$ cat config.mk
export PLATFORM = asap7
export DESIGN_NAME = disparo_jugador
export DESIGN_NICKNAME = d
export VERILOG_FILES = /design/src/rtl/disparo_jugador.sv
export SDC_FILE = /design/constraint.sdc
export NUM_CORES = 1
export LEC_CHECK = 0
export ABC_AREA = 0
export ABC_CLOCK_PERIOD_IN_PS = 770
export BUFFER_PORTS_ARGS = -buffer_cell BUFx2_ASAP7_75t_R
export CAP_MARGIN = 20
export CELL_PAD_IN_SITES_DETAIL_PLACEMENT = 0
export CELL_PAD_IN_SITES_GLOBAL_PLACEMENT = 1
export CORE_AREA = 1 1 7.5 7.7
export CORNER = TC
export CTS_CLUSTER_SIZE = 8
export DETAILED_ROUTE_END_ITERATION = 10
export DIE_AREA = 0 0 8.5 8.7
export GPL_ROUTABILITY_DRIVEN = 0
export PLACE_DENSITY = 0.8
export SYNTH_ARGS = -nofsm -noshare
export SYNTH_HDL_FRONTEND = slang
export SYNTH_SLANG_ARGS = --single-unit
$ cat constraint.sdc
# times in ps, capacitances in fF
create_clock -name clk -period 770 [get_ports clk]
set_clock_uncertainty 20 [all_clocks]
set_input_delay 38.5 -clock clk [delete_from_list [all_inputs] [get_ports clk]]
set_output_delay 38.5 -clock clk [all_outputs]
set_load 0.5 [all_outputs]
$ cat src/rtl/disparo_jugador.sv
// Player shot controller: cursor movement, PC-board cell read, confirmed write-back, hit count, victory.
// Optional aiming time limit enabled by defining TURN_TIMEOUT_EN.
module disparo_jugador #(
  parameter int N              = 5,
  parameter int BARCOS_TOTAL   = 5,
  parameter int TIMEOUT_CICLOS = 1000
) (
  input  logic                                  clk,
  input  logic                                  rst,
  input  logic                                  turno,
  input  logic                                  btn_arriba,
  input  logic                                  btn_abajo,
  input  logic                                  btn_izq,
  input  logic                                  btn_der,
  input  logic                                  btn_confirmar,
  input  logic [1:0]                            rd_data,
  output logic [2:0]                            rd_fila,
  output logic [2:0]                            rd_col,
  output logic [2:0]                            cursor_fila,
  output logic [2:0]                            cursor_col,
  output logic                                  wr_en,
  output logic [2:0]                            wr_fila,
  output logic [2:0]                            wr_col,
  output logic [1:0]                            wr_data,
  output logic                                  impacto,
  output logic                                  fallo,
  output logic                                  turno_fin,
  output logic [$clog2(BARCOS_TOTAL+1)-1:0]     aciertos,
  output logic                                  victoria
);

  localparam int CW = 3;
  localparam int AW = $clog2(BARCOS_TOTAL + 1);
  localparam logic [CW-1:0] MAX_POS = CW'(N - 1);
  localparam logic [AW-1:0] TOTAL   = AW'(BARCOS_TOTAL);
  localparam logic [1:0] CASILLA_CONFIRMADA = 2'b11;
  localparam logic [1:0] BARCO              = 2'b01;

  typedef enum logic [2:0] {
    IDLE, APUNTAR, LEER, ESCRIBIR, FIN, GANADO
  } state_t;

  state_t        state_q, state_d;
  logic [CW-1:0] fila_q, fila_d, col_q, col_d;
  logic [AW-1:0] aciertos_q, aciertos_d;
  logic          hit_q, hit_d;
  logic [4:0]    btn_prev_q, btn_prev_d;
  logic [4:0]    btn_now, press;
  logic          timeout;

  // Bit order: 0 arriba, 1 abajo, 2 izq, 3 der, 4 confirmar
  assign btn_now = {btn_confirmar, btn_der, btn_izq, btn_abajo, btn_arriba};
  assign press   = btn_now & ~btn_prev_q;

`ifdef TURN_TIMEOUT_EN
  localparam int TW = $clog2(TIMEOUT_CICLOS + 1);
  logic [TW-1:0] cnt_q, cnt_d;

  assign timeout = (state_q == APUNTAR) && (cnt_q == TW'(TIMEOUT_CICLOS - 1));

  // Cleared outside APUNTAR, so every entry (including a bounce back from LEER) restarts it
  always_comb begin
    cnt_d = '0;
    if (state_q == APUNTAR && press == '0 && !timeout) cnt_d = cnt_q + TW'(1);
  end

  always_ff @(posedge clk) begin
    if (!rst) cnt_q <= '0;
    else      cnt_q <= cnt_d;
  end
`else
  // No aiming limit in this build; the comparison is constant-false for legal values
  assign timeout = (TIMEOUT_CICLOS < 0);
`endif

  always_comb begin
    state_d    = state_q;
    fila_d     = fila_q;
    col_d      = col_q;
    aciertos_d = aciertos_q;
    hit_d      = hit_q;
    btn_prev_d = btn_now;
    case (state_q)
      IDLE: if (turno) state_d = APUNTAR;
      APUNTAR: begin
        if (!turno) begin
          state_d = IDLE;
        end else if (press[4] || timeout) begin
          state_d = LEER;
        end else if (press[0]) begin
          fila_d = (fila_q == '0) ? MAX_POS : fila_q - CW'(1);
        end else if (press[1]) begin
          fila_d = (fila_q == MAX_POS) ? '0 : fila_q + CW'(1);
        end else if (press[2]) begin
          col_d = (col_q == '0) ? MAX_POS : col_q - CW'(1);
        end else if (press[3]) begin
          col_d = (col_q == MAX_POS) ? '0 : col_q + CW'(1);
        end
      end
      LEER: begin
        if (rd_data == CASILLA_CONFIRMADA) begin
          state_d = APUNTAR;
        end else begin
          hit_d   = (rd_data == BARCO);
          state_d = ESCRIBIR;
        end
      end
      ESCRIBIR: begin
        if (hit_q && aciertos_q != TOTAL) aciertos_d = aciertos_q + AW'(1);
        state_d = FIN;
      end
      FIN:     state_d = (aciertos_q == TOTAL) ? GANADO : IDLE;
      GANADO:  state_d = GANADO;
      default: state_d = IDLE;
    endcase
  end

  always_ff @(posedge clk) begin
    if (!rst) begin
      state_q    <= IDLE;
      fila_q     <= '0;
      col_q      <= '0;
      aciertos_q <= '0;
      hit_q      <= 1'b0;
      btn_prev_q <= '0;
    end else begin
      state_q    <= state_d;
      fila_q     <= fila_d;
      col_q      <= col_d;
      aciertos_q <= aciertos_d;
      hit_q      <= hit_d;
      btn_prev_q <= btn_prev_d;
    end
  end

  assign rd_fila     = fila_q;
  assign rd_col      = col_q;
  assign cursor_fila = fila_q;
  assign cursor_col  = col_q;
  assign wr_en       = (state_q == ESCRIBIR);
  assign wr_fila     = wr_en ? fila_q : '0;
  assign wr_col      = wr_en ? col_q : '0;
  assign wr_data     = wr_en ? CASILLA_CONFIRMADA : '0;
  assign impacto     = wr_en & hit_q;
  assign fallo       = wr_en & ~hit_q;
  assign turno_fin   = (state_q == FIN);
  assign aciertos    = aciertos_q;
  assign victoria    = (state_q == GANADO);

endmodule

---- Word level (Yosys, flattened, before mapping) ----
Cells that the tools add are included.
cells by class
  add/sub/neg operators ................... 5
  $mul .................................... 0
  div/mod/pow operators ................... 0
  magnitude comparators ................... 0
  eq/ne operators ......................... 13
  shift-type cells ........................ 0
  muxes and demuxes ....................... 17
  bitwise gates (word level) .............. 9
  reduce and logical (&&, ||, !) cells .... 11
operators by type and width
  operator                                                            count
  3-bit 2-to-1 mux                                                    14
  3-bit one-hot mux with 6 select lines                               1
  3-bit == test, second input constant                                5
  3-bit by 1-bit adder with 3-bit output, second input constant       3
  3-bit zero test                                                     3
  3-bit by 2-bit == test with 1-bit output, second input constant     2
  3-bit inequality test, second input constant                        2
  2-bit AND reduction                                                 3
  6-bit AND reduction                                                 1
  3-bit by 1-bit subtractor with 3-bit output, second input constant  2
  5-bit AND                                                           1
  1-bit NOT                                                           5
  5-bit NOT                                                           1
  2-bit 2-to-1 mux                                                    2
  4-bit AND reduction                                                 1
  2-bit nonzero test                                                  2
  3-bit by 1-bit == test with 1-bit output, second input constant     1
  1-bit AND                                                           2
  2-bit by 1-bit == test with 1-bit output, second input constant     1
  2-bit == test, second input constant                                1
  2-bit inequality test, second input constant                        1
  1-bit logical AND                                                   1
storage, ports and cells
  flip-flop bits (word level) ............. 18
  latch bits .............................. 0
  bits in writable memories ............... 0
  bits in read-only memories .............. 0
  input bits .............................. 10
  output and inout bits ................... 28
  word-level logic and storage cells ...... 61
  memories kept ........................... 0

---- Depth between registers and ports, before layout ----
  depth after elaboration ................. 5
  mapped depth ............................ 5

---- Worst setup path after synthesis ----
Ideal clock, no wire load.
  path type ............................... register -> register
  start ................................... register state_q[1]
  end ..................................... register col_q[1] (netlist: cursor_col[1])
  setup time .............................. 19.8 ps
  data arrival time ....................... 218.3 ps
  data required time ...................... 730.2 ps
  setup slack ............................. 511.9 ps
  stages on the path, launching flop included .. 6
  path buffers ............................ 1
  cells stage by stage .................... DFFHQNx1 AND2x4 AND4x1 BUFx6f AND5x1 OA31x2
between the ends
  cells in the longest elaborated chain, start to end .. 2
ends and longest elaborated chain
  what                                      RTL line  source
  start, declared                           43        state_t state_q, state_d;
  start signal, assigned                    127       state_q <= state_d;
  3-bit by 1-bit == test with 1-bit output  83        case (state_q)
  6-bit AND reduction (no source line)      n/a
  end signal, assigned                      129       col_q <= col_d;
  end, declared                             44        logic [CW-1:0] fila_q, fila_d, col_q, col_d;
Every way passes these cells.
A chain may end at the register's enable or synchronous reset.

---- Final worst setup path ----
  start ................................... register state_q[1]
  end ..................................... output port wr_col[1]
between the ends
  cells in the longest elaborated chain, start to end .. 2
ends and longest elaborated chain
  what                                      RTL line  source
  3-bit by 2-bit == test with 1-bit output  140       assign wr_en = (state_q == ESCRIBIR);
  3-bit 2-to-1 mux                          142       assign wr_col = wr_en ? col_q : '0;
  end, declared                             23        output logic [2:0] wr_col,
Every way passes these cells.

==> results.cfg <==
[status]
status = complete, no violations

[sta]
fin_hold_ws_ps = 2.859
tightest_slew_ps = 86.57
maxSlewViolCount = 0
tns_ps = 0
finalSetupViolCount = 0
relSlewSlack_pct = 72.95
min_period_ps = 320.1
clock.fmax_mhz = 3124
rsz0062_at_grt = false
hold_violations = 0
timing.final.crit_share_pct = 41.57

[synthesis]
synth_nets = 147
syn_avg_cell_area_sq_um = 0.1273
yosys.area_share.simple_pct = 30.18
synth_comb_area_leader = simple AND/OR/NAND/NOR gates
ys_seq_area_share_pct = 30.10
yosys_warnings = 1
synth-seq-cells = 18
synth_fa_ha_area_share_pct = 0
synth_compound_area_share_pct = 26.59
syn_area_sq_um = 17.44
yosys.cell_types.count = 35
synth_cells = 137
synth_xor_area_share_pct = 0.9197

[pwr]
ir_drop_mv = 0.6673
p_clk_share_pct = 28.2
seqPwrFrac_pct = 55.8
combPwrFrac_pct = 16.0
power.internal_mw = 0.03878
leakage_nw = 19.47
p_sw_share_pct = 26.55
switching_power_mw = 0.01402
powerDensity_nw_per_um2 = 2544

[min_path]
holdPathStages = 2
whs_endpoint = hit_q$_SDFFE_PN0P_
hp-start = rd_data[0]
hold_class = input port to flop

[cells_and_area]
fin_util_pct = 49.86
drive_gt1_share_pct = 53.61
final_area_sq_um = 20.76
area_delta_synth_final_pct = 19.06
nets = 177
layout_commonest_cell = BUFx2
n_antenna_cell = 0
layout_common_cells = BUFx2 (45), DFFHQNx1 (18), AND2x2 (15), INVx1 (11), AND3x1 (8)

[drt]
totalWireLength_um = 332
first_pass_iters = 2
drcViolationCount = 0
wl_m4_um = 30
via_count = 1321
drt-initial-drc-count = 20
wl_m3_um = 164
ant_nets = 0
avgViaCountPerCell = 6.173
drt-m2-wl_um = 120
wire_per_inst_um = 1.551

[critical_path]
cp.depth = 4
rrSetupSlack_ps = 486
path_class = flop to output port
r2r_start = state_q[1]$_SDFFE_PN0P_
timing.rr.end = cursor_fila[2]$_SDFFE_PN0P_
crit_path_end_kind = output port
path_cells = INVx1, AND3x1, AND2x2, BUFx2
crit_arrival_ps = 262
cpPeakStageDelay_ps = 78
worstPathMaxFanout = 11
crit_family = simple AND/OR/NAND/NOR gates
reg2reg_depth = 4
worstSetupStartpointType = flop
crit_path_top_delay_cell = DFFHQNx1
critical_path_buf_inv_count = 2
required_ps = 712

[floorplan]
placeableCoreArea_sq_um = 41.64
start_util_pct = 41.88
die_w_um = 8.500
ios = 38
die_area_sq_um = 73.95
die_y_um = 8.700
rows = 24

[global_routing]
grt_overflow = 0
grt_pass1_wl_um = 537
grt_pass1_vias = 1290
grt_max_degree = 19
grt_usage_pct = 5.683

[clock_network]
htree_levels = 1
clockBufferDepth = 2
clk_latency_ps = 45
cts_tree = done
cts_buffers = 3
post-cts-setup-buffers = 0
cts.clk_slew.worst_paths_ps = 32
cts_num_sinks = 18
root_buffer = BUFx2

[place]
placed_area_sq_um = 20.06
dp_hpwl_um = 257.4
port_buffers = 37

[run]
drv_cap = 0
-- metal layers --
metal,vias up,global-route usage [%],share of wire (%)
M3,75,11.40,49
M4,25,2.739,9.0
M7,-,0,0
M1,534,-,-
M5,0,2.144,5.1
M2,687,11.43,36
M6,0,0,0
-- Yosys cell counts --
| cell | n | share of area, % |
|---|---|---|
| AND3x1 | 8 | 4.0 |
| OR5x1 | 1 | 0.67 |
| OR5x2 | 1 | 0.75 |
| OA31x2 | 3 | 3.8 |
| AO32x1 | 1 | 0.67 |
| OAI22x1 | 1 | 0.84 |
| INVx1 | 11 | 2.8 |
| NAND3x1 | 1 | 0.92 |
| OA211x2 | 5 | 3.3 |
| AO31x2 | 2 | 2.7 |
| OAI21x1 | 3 | 2.0 |
| OR2x4 | 1 | 0.67 |
| OA21x2 | 5 | 2.9 |
| NAND2x1 | 6 | 3.0 |
| INVx2 | 3 | 1.0 |
| XNOR2x2 | 1 | 0.92 |
| AOI211x1 | 2 | 2.0 |
| AND2x2 | 15 | 7.5 |
| OR3x1 | 2 | 1.0 |
| NOR3x1 | 1 | 0.92 |
| OR2x2 | 2 | 1.0 |
| AND4x2 | 1 | 0.67 |
| BUFx3 | 1 | 0.50 |
| AND5x2 | 1 | 1.7 |
| AO21x1 | 5 | 2.5 |
| AND5x1 | 4 | 2.7 |
| AO222x2 | 1 | 1.0 |
| NOR2x1 | 3 | 1.5 |
| DFFHQNx1 | 18 | 30 |
| BUFx6f | 3 | 2.5 |
| AO22x2 | 1 | 0.84 |
| AND4x1 | 4 | 2.3 |
| AND2x4 | 1 | 0.84 |
| AOI21x1 | 6 | 4.0 |
| BUFx2 | 13 | 5.4 |
-- power by group through the flow --
stage / sequential, mW / clock, mW / combinational, mW
global route: 0.0295 / 0.0161 / 0.00890
detailed placement: 0.0307 / 0 / 0.00809
CTS: 0.0295 / 0.0153 / 0.00853
finish: 0.0295 / 0.0149 / 0.00845
floorplan: 0.0303 / 0 / 0.00677
global placement: 0.0306 / 0 / 0.00799
-- sequential cells by signal, summed over array words and instances, names as in the netlist --
name / cells
state_q: 3
aciertos: 3
hit_q: 1
cursor_col: 3
cursor_fila: 3
btn_prev_q: 5
-- worst max path at each step --
| stage | slack, ps | to | from |
|---|---|---|---|
| 2_1_floorplan | 512 | cursor_col[1]$_SDFFE_PN0P_ | state_q[1]$_SDFFE_PN0P_ |
| 3_3_place_gp | 490 | cursor_col[1]$_SDFFE_PN0P_ | state_q[1]$_SDFFE_PN0P_ |
| 3_5_place_dp | 485 | cursor_col[1]$_SDFFE_PN0P_ | state_q[1]$_SDFFE_PN0P_ |
| 4_1_cts | 446 | wr_col[1] | state_q[1]$_SDFFE_PN0P_ |
| 5_1_grt | 436 | wr_col[1] | state_q[1]$_SDFFE_PN0P_ |
| 6_report | 450 | wr_col[1] | state_q[1]$_SDFFE_PN0P_ |
-- area by class of cell --
type                            instances  area, sq um
Clock buffer                            4       0.3353
Fill cell                             222        20.88
Inverter                               14       0.6561
Multi-Input combinational cell         88        10.06
Sequential cell                        18        5.249
Tap cell                               48        1.400
Timing Repair Buffer                   42        3.062
-- what timing repair did --
item | 4_1_cts | 5_1_grt
hold buffers | 5 | 0
setup endpoints to repair | 0 | 0
gates resized for setup | 0 | 0
hold endpoints to repair | 5 | 0
-- stage by stage --
step           worst slack, ps  power, mW  cells
2_1_floorplan            511.9    0.03709    137
3_3_place_gp             489.8    0.03859    205
3_5_place_dp             485.2    0.03874    205
4_1_cts                  445.6    0.05332    214
5_1_grt                  436.1    0.05453    214
6_report                 449.9    0.05283    214
-- kinds of logic (layout without fill, tap and decap cells) --
| family | count (synthesis) | after routing |
|---|---|---|
| buffers and inverters | 31 | 60 |
| AOI/OAI and AO/OA | 35 | 35 |
| DFF | 18 | 18 |
| and+or+nand+nor | 52 | 52 |
| xor gates and xnor gates | 1 | 1 |
Power figures use the tool's default switching activity.
